$ cat src/rtl/fpcvt_pkg.sv
// Shared widths and FSM state type for the fixed-point to mini-float scheduler.
package fpcvt_pkg;

  localparam int IN_W  = 12;
  localparam int MAG_W = 11;
  localparam int EXP_W = 3;
  localparam int SIG_W = 4;

  typedef enum logic [1:0] {
    IDLE = 2'd0,
    CONV = 2'd1,
    DONE = 2'd2
  } state_t;

endpackage

$ cat src/rtl/fpcvt_conv.sv
// Convert unit: 11-bit magnitude -> 3-bit exponent and 4-bit truncated significand.
// The exponent is the position of the leading one minus 3, floored at 0,
// so the significand window always holds the top four significant bits.
module fpcvt_conv
  import fpcvt_pkg::*;
(
  input  logic [MAG_W-1:0] mag,
  output logic [EXP_W-1:0] e,
  output logic [SIG_W-1:0] f
);

  // Leading-one search; the highest set bit at or above bit 3 wins.
  always_comb begin
    e = '0;
    for (int b = SIG_W - 1; b < MAG_W; b++) begin
      if (mag[b]) e = EXP_W'(b - (SIG_W - 1));
    end
    f = mag[e +: SIG_W];
  end

endmodule

$ cat src/rtl/fpcvt_sched.sv
// Round-robin scheduler sharing one fixed-to-float converter among NREQ requesters.
// Handshake: a transfer happens on any cycle where valid && ready are both high;
// the producer may change data only after such a cycle, the consumer samples then.
module fpcvt_sched
  import fpcvt_pkg::*;
#(
  parameter int NREQ = 4,
  parameter int ID_W = $clog2(NREQ)
) (
  input  logic                   clk,
  input  logic                   rst,
  input  logic [NREQ-1:0]        req_valid,
  input  logic [NREQ*IN_W-1:0]   req_data,
  output logic [NREQ-1:0]        req_ready,
  output logic                   out_valid,
  input  logic                   out_ready,
  output logic [ID_W-1:0]        out_id,
  output logic                   out_s,
  output logic [EXP_W-1:0]       out_e,
  output logic [SIG_W-1:0]       out_f,
  output logic                   busy,
  output logic [1:0]             dbg_state
);

  state_t            state;
  logic [ID_W-1:0]   ptr;
  logic [ID_W-1:0]   idx;
  logic [ID_W-1:0]   win_id;
  logic              win_found;
  logic [NREQ-1:0]   grant;
  logic [IN_W-1:0]   win_data;
  logic [MAG_W-1:0]  win_neg;
  logic [MAG_W-1:0]  win_mag;
  logic              win_s;
  logic [MAG_W-1:0]  mag_q;
  logic              s_q;
  logic [ID_W-1:0]   id_q;
  logic [EXP_W-1:0]  ce;
  logic [SIG_W-1:0]  cf;
  logic              rbit;
  logic [SIG_W:0]    fsum;
  logic [EXP_W-1:0]  re;
  logic [SIG_W-1:0]  rf;

  // Round-robin search starting at ptr; index wraps because NREQ is a power of two.
  always_comb begin
    win_found = 1'b0;
    win_id    = '0;
    idx       = '0;
    for (int k = 0; k < NREQ; k++) begin
      idx = ptr + ID_W'(k);
      if (!win_found && req_valid[idx]) begin
        win_found = 1'b1;
        win_id    = idx;
      end
    end
  end

  // One-hot grant, only offered while idle and never during reset.
  always_comb begin
    grant = '0;
    if (state == IDLE && win_found && !rst) grant[win_id] = 1'b1;
  end

  assign req_ready = grant;

  // Sign/magnitude of the winner; -2048 has no 11-bit magnitude and saturates.
  always_comb begin
    win_data = req_data[int'(win_id) * IN_W +: IN_W];
    win_s    = win_data[IN_W-1];
    win_neg  = ~win_data[MAG_W-1:0] + MAG_W'(1);
    if (win_data == {1'b1, {(IN_W-1){1'b0}}}) win_mag = '1;
    else if (win_s)                           win_mag = win_neg;
    else                                      win_mag = win_data[MAG_W-1:0];
  end

  fpcvt_conv u_conv (
    .mag (mag_q),
    .e   (ce),
    .f   (cf)
  );

  // Round half up on the first dropped bit; a carry out renormalises or saturates.
  always_comb begin
    rbit = (ce != '0) ? mag_q[ce - EXP_W'(1)] : 1'b0;
    fsum = {1'b0, cf} + {{SIG_W{1'b0}}, rbit};
    if (fsum[SIG_W]) begin
      if (ce == '1) begin
        re = '1;
        rf = '1;
      end else begin
        re = ce + EXP_W'(1);
        rf = {1'b1, {(SIG_W-1){1'b0}}};
      end
    end else begin
      re = ce;
      rf = fsum[SIG_W-1:0];
    end
  end

  // Control FSM: accept in IDLE, register result in CONV, hold it in DONE.
  always_ff @(posedge clk) begin
    if (rst) begin
      state     <= IDLE;
      ptr       <= '0;
      out_valid <= 1'b0;
      out_s     <= 1'b0;
      out_e     <= '0;
      out_f     <= '0;
      out_id    <= '0;
      mag_q     <= '0;
      s_q       <= 1'b0;
      id_q      <= '0;
    end else begin
      case (state)
        IDLE: begin
          if (win_found) begin
            mag_q <= win_mag;
            s_q   <= win_s;
            id_q  <= win_id;
            ptr   <= win_id + ID_W'(1);
            state <= CONV;
          end
        end
        CONV: begin
          out_s     <= s_q;
          out_e     <= re;
          out_f     <= rf;
          out_id    <= id_q;
          out_valid <= 1'b1;
          state     <= DONE;
        end
        DONE: begin
          if (out_ready) begin
            out_valid <= 1'b0;
            state     <= IDLE;
          end
        end
        default: state <= IDLE;
      endcase
    end
  end

  assign busy      = (state != IDLE);
  assign dbg_state = state;

endmodule

$ cat config.mk
export PLATFORM = ihp-sg13g2
export DESIGN_NAME = fpcvt_sched
export DESIGN_NICKNAME = d
export VERILOG_FILES = /design/src/rtl/fpcvt_pkg.sv /design/src/rtl/fpcvt_conv.sv /design/src/rtl/fpcvt_sched.sv
export SDC_FILE = /design/constraint.sdc
export NUM_CORES = 1
export LEC_CHECK = 0
export ABC_AREA = 1
export ABC_CLOCK_PERIOD_IN_PS = 2900
export BUFFER_PORTS_ARGS = -buffer_cell sg13g2_buf_2
export CORE_MARGIN = 20
export CORE_UTILIZATION = 55
export CTS_CLUSTER_SIZE = 6
export DETAILED_ROUTE_END_ITERATION = 10
export PLACE_DENSITY = 0.83
export SLEW_MARGIN = 25
export SYNTH_ARGS = -nofsm -noshare
export SYNTH_HDL_FRONTEND = slang
export SYNTH_SLANG_ARGS = --single-unit
$ cat constraint.sdc
create_clock -name clk -period 2.9 [get_ports clk]
set_clock_uncertainty 0.05 [all_clocks]
set_input_delay 0.29 -clock clk [delete_from_list [all_inputs] [get_ports clk]]
set_output_delay 0.29 -clock clk [all_outputs]
set_load 0.01 [all_outputs]
Word level (Yosys, flattened, before mapping)
Index checks and enable logic that the tools add are counted.
{"block": "totals", "ff_bits": 29, "in_bits": 55, "output_inout_bits": 18, "elab_cells": 92}
{"block": "op_classes", "add_sub_neg": 8, "n_mul": 1, "n_lt_le_gt_ge": 7, "n_eq_ne": 6, "shift": 2, "mux": 40, "n_bitwise": 1, "reduce_logical": 17}
{"cell": "variable part select 48 x 7 -> 12 bit", "n": 1}
{"cell": "2-to-1 mux 11 bit", "n": 2}
{"cell": "2-to-1 mux 3 bit", "n": 7}
{"cell": "2-to-1 mux 2 bit", "n": 8}
{"cell": "less-than comparator 2 x 3 -> 1 bit, second input constant", "n": 5}
{"cell": "2-to-1 mux 1 bit", "n": 13}
{"cell": "== test 12 bit, second input constant", "n": 1}
{"cell": "adder 11 x 1 -> 11 bit, second input constant", "n": 1}
{"cell": "NOT 11 bit", "n": 1}
{"cell": "variable part select 11 x 4 -> 4 bit", "n": 1}
{"cell": "binary-select mux 1 bit (select 2 bit)", "n": 4}
{"cell": "2-to-1 mux 4 bit", "n": 2}
{"cell": "logical AND 1 bit", "n": 6}
{"cell": "case mux 2 bit (3 select lines)", "n": 1}
{"cell": "AND reduction 2 bit", "n": 3}
{"cell": "adder 4 x 1 -> 5 bit", "n": 1}
{"cell": "less-than comparator 3 x 5 -> 1 bit, second input constant", "n": 1}
{"cell": "adder 2 x 1 -> 2 bit, second input constant", "n": 2}
{"cell": "adder 2 bit, second input constant", "n": 2}
{"cell": "zero test 1 bit", "n": 4}
{"cell": "multiplier 2 x 2 -> 4 bit, second input constant", "n": 1}
{"cell": "inequality test 2 bit, second input constant", "n": 2}
{"cell": "nonzero test 2 bit", "n": 2}
{"cell": "adder 3 x 1 -> 3 bit, second input constant", "n": 1}
{"cell": "10 further kinds", "n": 10}

Logic depth before layout (Yosys ltp)
Gate-level depths: netlist of the first run.
{"block": "depth", "depth_word": 18, "depth_mapped": 21, "mapped_depth_nobuf": 21}

Cells and area by module
A second synthesis of the first run with hierarchy kept.
{"block": "hier_totals", "hier_cells": 375, "hier_area_um2": 4375.9}
{"mod": "fpcvt_sched", "n_inst": 1, "cells_per_inst": 319, "area_per_inst_um2": 3889.7, "seq_area_each_um2": 1420.7}
{"mod": "fpcvt_conv", "n_inst": 1, "cells_per_inst": 56, "area_per_inst_um2": 486.3, "seq_area_each_um2": 0.0}

Worst setup path after synthesis of the first run
OpenSTA, ideal clock, no wires.
{"block": "synth_path", "path_kind": "register to register", "from": "register ptr[0]", "to": "register mag_q[8]", "setup_ns": 0.124, "arrival_time_ns": 1.915, "t_required_ns": 2.726, "setup_slack_ns": 0.811, "path_stages_with_launch": 18, "path_buffers": 2, "synth_period_minus_slack_ns": 2.089, "path_cell_list": "dfrbpq_1 buf_8 xnor2_1 nor2_1 o21ai_1 nand2_1 nor2_2 nor2_1 buf_4 a21oi_1 nand2_2 nor3_2 nand3_1 nor2b_2 nand3_1 nand2b_1 nand2b_2 a21oi_1"}
{"block": "synth_between", "elab_chain_cells": 18, "word_cells_on_any_way": 33, "cone_classes": "4 x add/sub; 1 x mul; 1 x eq/ne; 1 x shift; 18 x mux; 1 x bitwise; 7 x reduce/logical"}
{"element": "from (decl)", "line_no": "fpcvt_sched.sv:26", "rtl": "logic [ID_W-1:0] ptr;"}
{"element": "from (signal assigned)", "line_no": "fpcvt_sched.sv:121", "rtl": "ptr <= win_id + ID_W'(1);"}
{"element": "branches (longest 18 deep; another with multiplier 2 x 2 -> 4 bit)"}
{"element": "to (signal assigned)", "line_no": "fpcvt_sched.sv:118", "rtl": "mag_q <= win_mag;"}
{"element": "to (decl)", "line_no": "fpcvt_sched.sv:35", "rtl": "logic [MAG_W-1:0] mag_q;"}
Parallel ways; which one is timed is not known. The select of a mux whose other input is x is not followed.
A chain may end at the register's enable or synchronous reset.

Worst setup path in the final report of the first run
Same ends and word-level chain as after synthesis.

==> results of run 1 <==
## routing by layer
layer,vias to the layer above,GRT usage (%),wire [um]
Metal4,0,0.116,278
Metal2,1157,21.9,5280
Metal5,-,0,0
Metal3,49,13.4,4300
Metal1,1438,-,-
## cell type report
cell class | count | area (um2) | share of cell area [%]
inverter | 39 | 216 | 4.07
tie | 29 | 210 | 3.97
multi-input combinational | 289 | 2530 | 47.8
clock buffer | 9 | 131 | 2.46
clock inverter | 3 | 16.3 | 0.308
timing repair buffer | 88 | 771 | 14.5
sequential | 29 | 1420 | 26.8
## path summary, 6_finish.rpt
| check | start | end |
|---|---|---|
| max | ptr[0] | mag_q[8] |
| min | rst | out_e[1] |
| max reg2reg | ptr[0] | mag_q[8] |
| min reg2reg | id_q[1] | out_id[1] |
## state kept, by name (all words and copies together), names as in the netlist
register,flops
out_id,2
dbg_state,2
ptr,2
out_valid,1
s_q,1
out_s,1
mag_q,11
out_f,4
out_e,3
id_q,2
## logic make-up (layout without fill, tap and decap cells)
| kind of cell | after synthesis | in the layout | share of synthesized area [%] |
|---|---|---|---|
| muxes | 1 | 1 | 0.424 |
| DFF | 29 | 29 | 33.2 |
| other | 1 | 29 | 0.170 |
| and+or+nand+nor | 184 | 184 | 34.8 |
| buffers and inverters | 50 | 139 | 7.46 |
| AOI/OAI and AO/OA | 95 | 95 | 20.9 |
| xor gates and xnor gates | 9 | 9 | 3.05 |
## through the flow
step,setup TNS (ns),setup WS (ns)
5_1_grt,-0.00311,-0.00311
6_report,0,0.263
3_3_place_gp,0,0.399
2_1_floorplan,0,0.811
3_5_place_dp,0,0.259
4_1_cts,0,0.229
## what timing repair did
action | in CTS | in global routing
setup buffers | 0 | 1
resized for setup | 0 | 2
endpoints found under the setup margin | 0 | 7
## synth_stat cells
| cell type | number |
|---|---|
| nand2_2 | 3 |
| nand4_1 | 1 |
| nand3_1 | 20 |
| tiehi | 1 |
| and3_1 | 2 |
| dfrbpq_1 | 29 |
| a21oi_1 | 46 |
| nand2_1 | 82 |
| mux2_1 | 1 |
| buf_8 | 1 |
| inv_2 | 2 |
| nand2b_1 | 5 |
| xor2_1 | 2 |
| nand2b_2 | 1 |
| a221oi_1 | 2 |
| and2_1 | 4 |
| nor2b_2 | 1 |
| buf_4 | 1 |
| nor3_2 | 1 |
| nor3_1 | 4 |
| nor2_1 | 45 |
| nor2_2 | 2 |
| buf_1 | 9 |
| nor2b_1 | 9 |
| xnor2_1 | 7 |
| a22oi_1 | 11 |
| inv_1 | 37 |
| a21o_1 | 1 |
| o21ai_1 | 35 |
| nand3b_1 | 4 |
## critical path: cells and delay by family (launching register included)
kind,cells,cell delay [ns]
AND/OR/NAND/NOR,14,1.48
buffers and inverters,4,0.53
flip-flops,1,0.23
AO/OA/AOI/OAI,2,0.23
==> impl_metrics.json, run 1 <==
{
  "status": "finished clean",
  "drive_above_1_share_pct": 19.1,
  "grt_first_pass_wirelength_mm": 15.7,
  "critPathLaunchType": "flop",
  "ys_warn_count": 1,
  "syn_avg_cell_area_um2": 11.6,
  "setup_viol": 0,
  "die_h_um": 128,
  "fin_util_pct": 72.6,
  "whs_ns": 0.180,
  "cap_violations": 0,
  "clkLatencyLatePin_ns": 0.22,
  "boundaryPins": 73,
  "avgViaCountPerCell": 5.44,
  "fin_nets": 540,
  "synth_seq_cells": 29,
  "grt_pass1_vias": 2692,
  "path_clk_slew_ns": 0.04,
  "layout_common_cells": "nand2_1, buf_2, a21oi_1",
  "max_freq_ghz": 0.379,
  "die_area_um2": 16400,
  "port_buffers": 72,
  "dp_hpwl_mm": 8.13,
  "antenna_found_initial": 0,
  "h-tree-depth": 3,
  "finalHoldViolations": 0,
  "layout.cells.non_filler": 486,
  "cpMaxStageDelayCell": "dfrbpq_2",
  "cts_root_buf": "buf_4",
  "worstPathArrival_ns": 2.68,
  "clockBufferDepth": 2,
  "die_x_um": 128,
  "num_rows": 22,
  "grt_use_total_pct": 8.60,
  "wl_per_cell_um": 20.3,
  "taps": 0,
  "numClockSinks": 29,
  "syn2layout_area_growth_pct": 23.8,
  "rr_worst_depth": 20,
  "hold_depth": 2,
  "ctsHoldBuffers": 0,
  "relSlewSlack_pct": 89.8,
  "drtIter0Drc": 103,
  "vias": 2644,
  "cts_tree": "built",
  "fin_crit_ns": 2.64,
  "syn-cell-area_um2": 4280,
  "synth_top_area_share_pct": 33.2,
  "yosysUniqueCellTypes": 30,
  "place_inst": 473,
  "worstPathCellList": "inv_2 -> buf_1 -> nand2_1 -> nand2_1 -> nand2_1 -> nand3_1 -> nor2_1 -> nor2_2 -> nor2_1 -> buf_1 -> a21oi_1 -> nand2_2 -> nor3_2 -> nand3_1 -> nor2b_2 -> nand3_1 -> nand2b_1 -> nand2b_2 -> buf_1 -> a21oi_1",
  "fill_cells": 409,
  "path_max_fanout": 8,
  "synth.largest_area_cell": "dfrbpq_1",
  "crit_required_ns": 2.94,
  "firstDrtPassIters": 4,
  "grt_max_degree": 9,
  "drv_fanout": 0,
  "place_area_um2": 5140,
  "ys_seq_area_share_pct": 33.2,
  "drtAntennaViolNets": 0,
  "crit_type": "flop to flop",
  "maxSlewViolCount": 0,
  "diodes": 0,
  "drc": 0,
  "overflow": 0,
  "final_common_cell": "nand2_1",
  "r2r_slack_ns": 0.26,
  "routed_wl_mm": 9.85,
  "final_cell_area_um2": 5300,
  "place_congestion": 0.604,
  "core_um2": 7300,
  "cts-buffers-inserted": 9,
  "synth_top_cells_by_area": "dfrbpq_1, nand2_1, a21oi_1, nor2_1, o21ai_1",
  "endpoint_kind": "flop",
  "worstHoldPathType": "primary input to flop",
  "netlist_instances": 369,
  "start_util_pct": 58.6,
  "worstMarginPinSlew_ns": 0.256,
  "post-route-period-util_pct": 90.9,
  "slowest_delay_ns": 0.23
}
Power of run 1 is left out: the tool's default activity adds up to more than one toggle a clock period on the data nets, which glitch-free logic cannot reach.
==> inputs of run 2 (changes only) <==
- CORE_ASPECT_RATIO: default -> 1.75
==> run 2 against run 1 <==
Compared with the run above:
- utilization shrank 2.0 points
- maximum frequency grew 0.53%
- cell area barely moved
==> impl_metrics.json, run 2 (same netlist as run 1, synthesis figures left out) <==
{
  "status": "finished clean",
  "path_max_fanout": 7,
  "finalHoldViolations": 0,
  "critPathLaunchType": "flop",
  "cpMostUsedCell": "nand3_1",
  "layout_common_cells": "nand2_1, buf_2, a21oi_1",
  "routed_wl_mm": 10.1,
  "post-route-period-util_pct": 90.5,
  "die_area_um2": 16700,
  "grt_use_total_pct": 8.67,
  "place_congestion": 0.575,
  "maxSlewViolCount": 0,
  "die_x_um": 107,
  "cts_tree": "built",
  "max_freq_ghz": 0.381,
  "wl_per_cell_um": 20.7,
  "fin_crit_ns": 2.62,
  "core_um2": 7510,
  "boundaryPins": 73,
  "taps": 0,
  "worstHoldPathType": "primary input to flop",
  "cp_num_buf_inv": 5,
  "dp_hpwl_mm": 8.49,
  "cp.depth": 20,
  "overflow": 0,
  "drtIter0Drc": 151,
  "firstDrtPassIters": 4,
  "avgViaCountPerCell": 5.60,
  "cts_root_buf": "buf_4",
  "drtAntennaViolNets": 0,
  "wl_metal4_um": 860,
  "cp_top_family": "simple AND/OR/NAND/NOR gates",
  "worstPathCellList": "inv_2 -> buf_1 -> nand2b_1 -> nand2_1 -> nand2_1 -> nand3_1 -> nand3_1 -> nand2_2 -> buf_1 -> nand2_1 -> inv_1 -> a22oi_1 -> and2_1 -> nand3_1 -> nor2b_2 -> nand3_1 -> nand2b_1 -> nand2b_2 -> buf_1 -> a21oi_1",
  "port_buffers": 72,
  "largest_register": "mag_q",
  "worstHoldStart": "rst",
  "metal2_length_mm": 5.65,
  "slowest_delay_ns": 0.27,
  "cpMaxStageDelayCell": "dfrbpq_1",
  "rsz0062_at_grt": "false",
  "dp_slack_ns": 0.315,
  "r2r-start": "ptr[0]",
  "ctsHoldBuffers": 0,
  "fill_cells": 419,
  "cts-buffers-inserted": 9,
  "endpoint_kind": "flop",
  "whs_ns": 0.186,
  "grt_first_pass_wirelength_mm": 15.5,
  "antenna_found_initial": 0,
  "h-tree-depth": 3,
  "relSlewSlack_pct": 89.6,
  "setup_viol": 0,
  "worstPathArrival_ns": 2.66,
  "reg_top3": "mag_q: 11 flops, out_f: 4 flops, out_e: 3 flops",
  "clockBufferDepth": 2,
  "diodes": 0,
  "rr_worst_depth": 20,
  "final-seq-area_um2": 1420,
  "drc": 0,
  "crit_start": "ptr[0]",
  "worst_slack_ns": 0.277,
  "drv_fanout": 0,
  "drive_above_1_share_pct": 18.9,
  "num_rows": 30,
  "start_util_pct": 57.0,
  "fin_nets": 540,
  "vias": 2720,
  "final_common_cell": "nand2_1",
  "crit_type": "flop to flop",
  "path_clk_slew_ns": 0.04,
  "grt_pass1_vias": 2557,
  "cap_violations": 0,
  "largest_reg_flops": 11,
  "multi_input_area_um2": 2530,
  "crit_required_ns": 2.94,
  "grt_max_degree": 9,
  "clkLatencyLatePin_ns": 0.22,
  "numClockSinks": 29,
  "hold_depth": 2,
  "worstMarginPinSlew_ns": 0.260,
  "tns_ns": 0,
  "route.metal3.wl_mm": 3.55,
  "die_h_um": 157,
  "syn2layout_area_growth_pct": 23.8
}
-- run 2: cell types whose count changed in the layout (fill, tap and decap cells not counted) --
cell	previous run	this run
dfrbpq_1	28	29
dfrbpq_2	1	0
-- run 2: area by class of cell --
| cell class | instances | area share [%] |
|---|---|---|
| Multi-Input combinational cell | 289 | 47.8 |
| Sequential cell | 29 | 26.8 |
| Timing Repair Buffer | 88 | 14.6 |
| Inverter | 39 | 4.08 |
| Tie cell | 29 | 3.97 |
| Clock buffer | 9 | 2.47 |
| Clock inverter | 3 | 0.308 |
-- run 2: worst reg2reg max path, stage by stage, from the launching register on --
cell	delay, ns
dfrbpq_1	0.27
inv_2	0.07
buf_1	0.12
nand2b_1	0.06
nand2_1	0.08
nand2_1	0.07
nand3_1	0.15
nand3_1	0.09
nand2_2	0.08
buf_1	0.14
nand2_1	0.11
inv_1	0.16
a22oi_1	0.11
and2_1	0.13
nand3_1	0.13
nor2b_2	0.09
nand3_1	0.12
nand2b_1	0.12
nand2b_2	0.15
buf_1	0.13
a21oi_1	0.08
-- run 2: repair_timing --
action                                  in CTS  in global routing
setup buffers                                0                  0
endpoints found under the setup margin       0                  1
gates resized for setup                      0                  1
-- run 2: path summary, 6_finish.rpt --
check	endpoint	slack (ns)
worst max-delay path	mag_q[7]	0.28
worst min-delay path	dbg_state[0]	0.19
worst max register to register	mag_q[7]	0.28
worst min register to register	out_id[1]	0.25
-- run 2: per-stage QoR --
step | instances | area (um2) | util [%]
2_1_floorplan | 397 | 4480 | -
3_3_place_gp | 474 | 5150 | 68.6
3_5_place_dp | 474 | 5150 | 68.6
4_1_cts | 486 | 5300 | 70.5
5_1_grt | 486 | 5300 | 70.5
6_report | 486 | 5300 | 70.5
-- run 2: routing by layer --
metal	share of wire [%]	up-vias	track usage, %
Metal3	35	109	10.5
Metal2	56	1167	25.1
Metal1	-	1444	-
Metal4	8.5	0	0.993
Metal5	0	-	0
Power of run 2 is left out for the same reason.
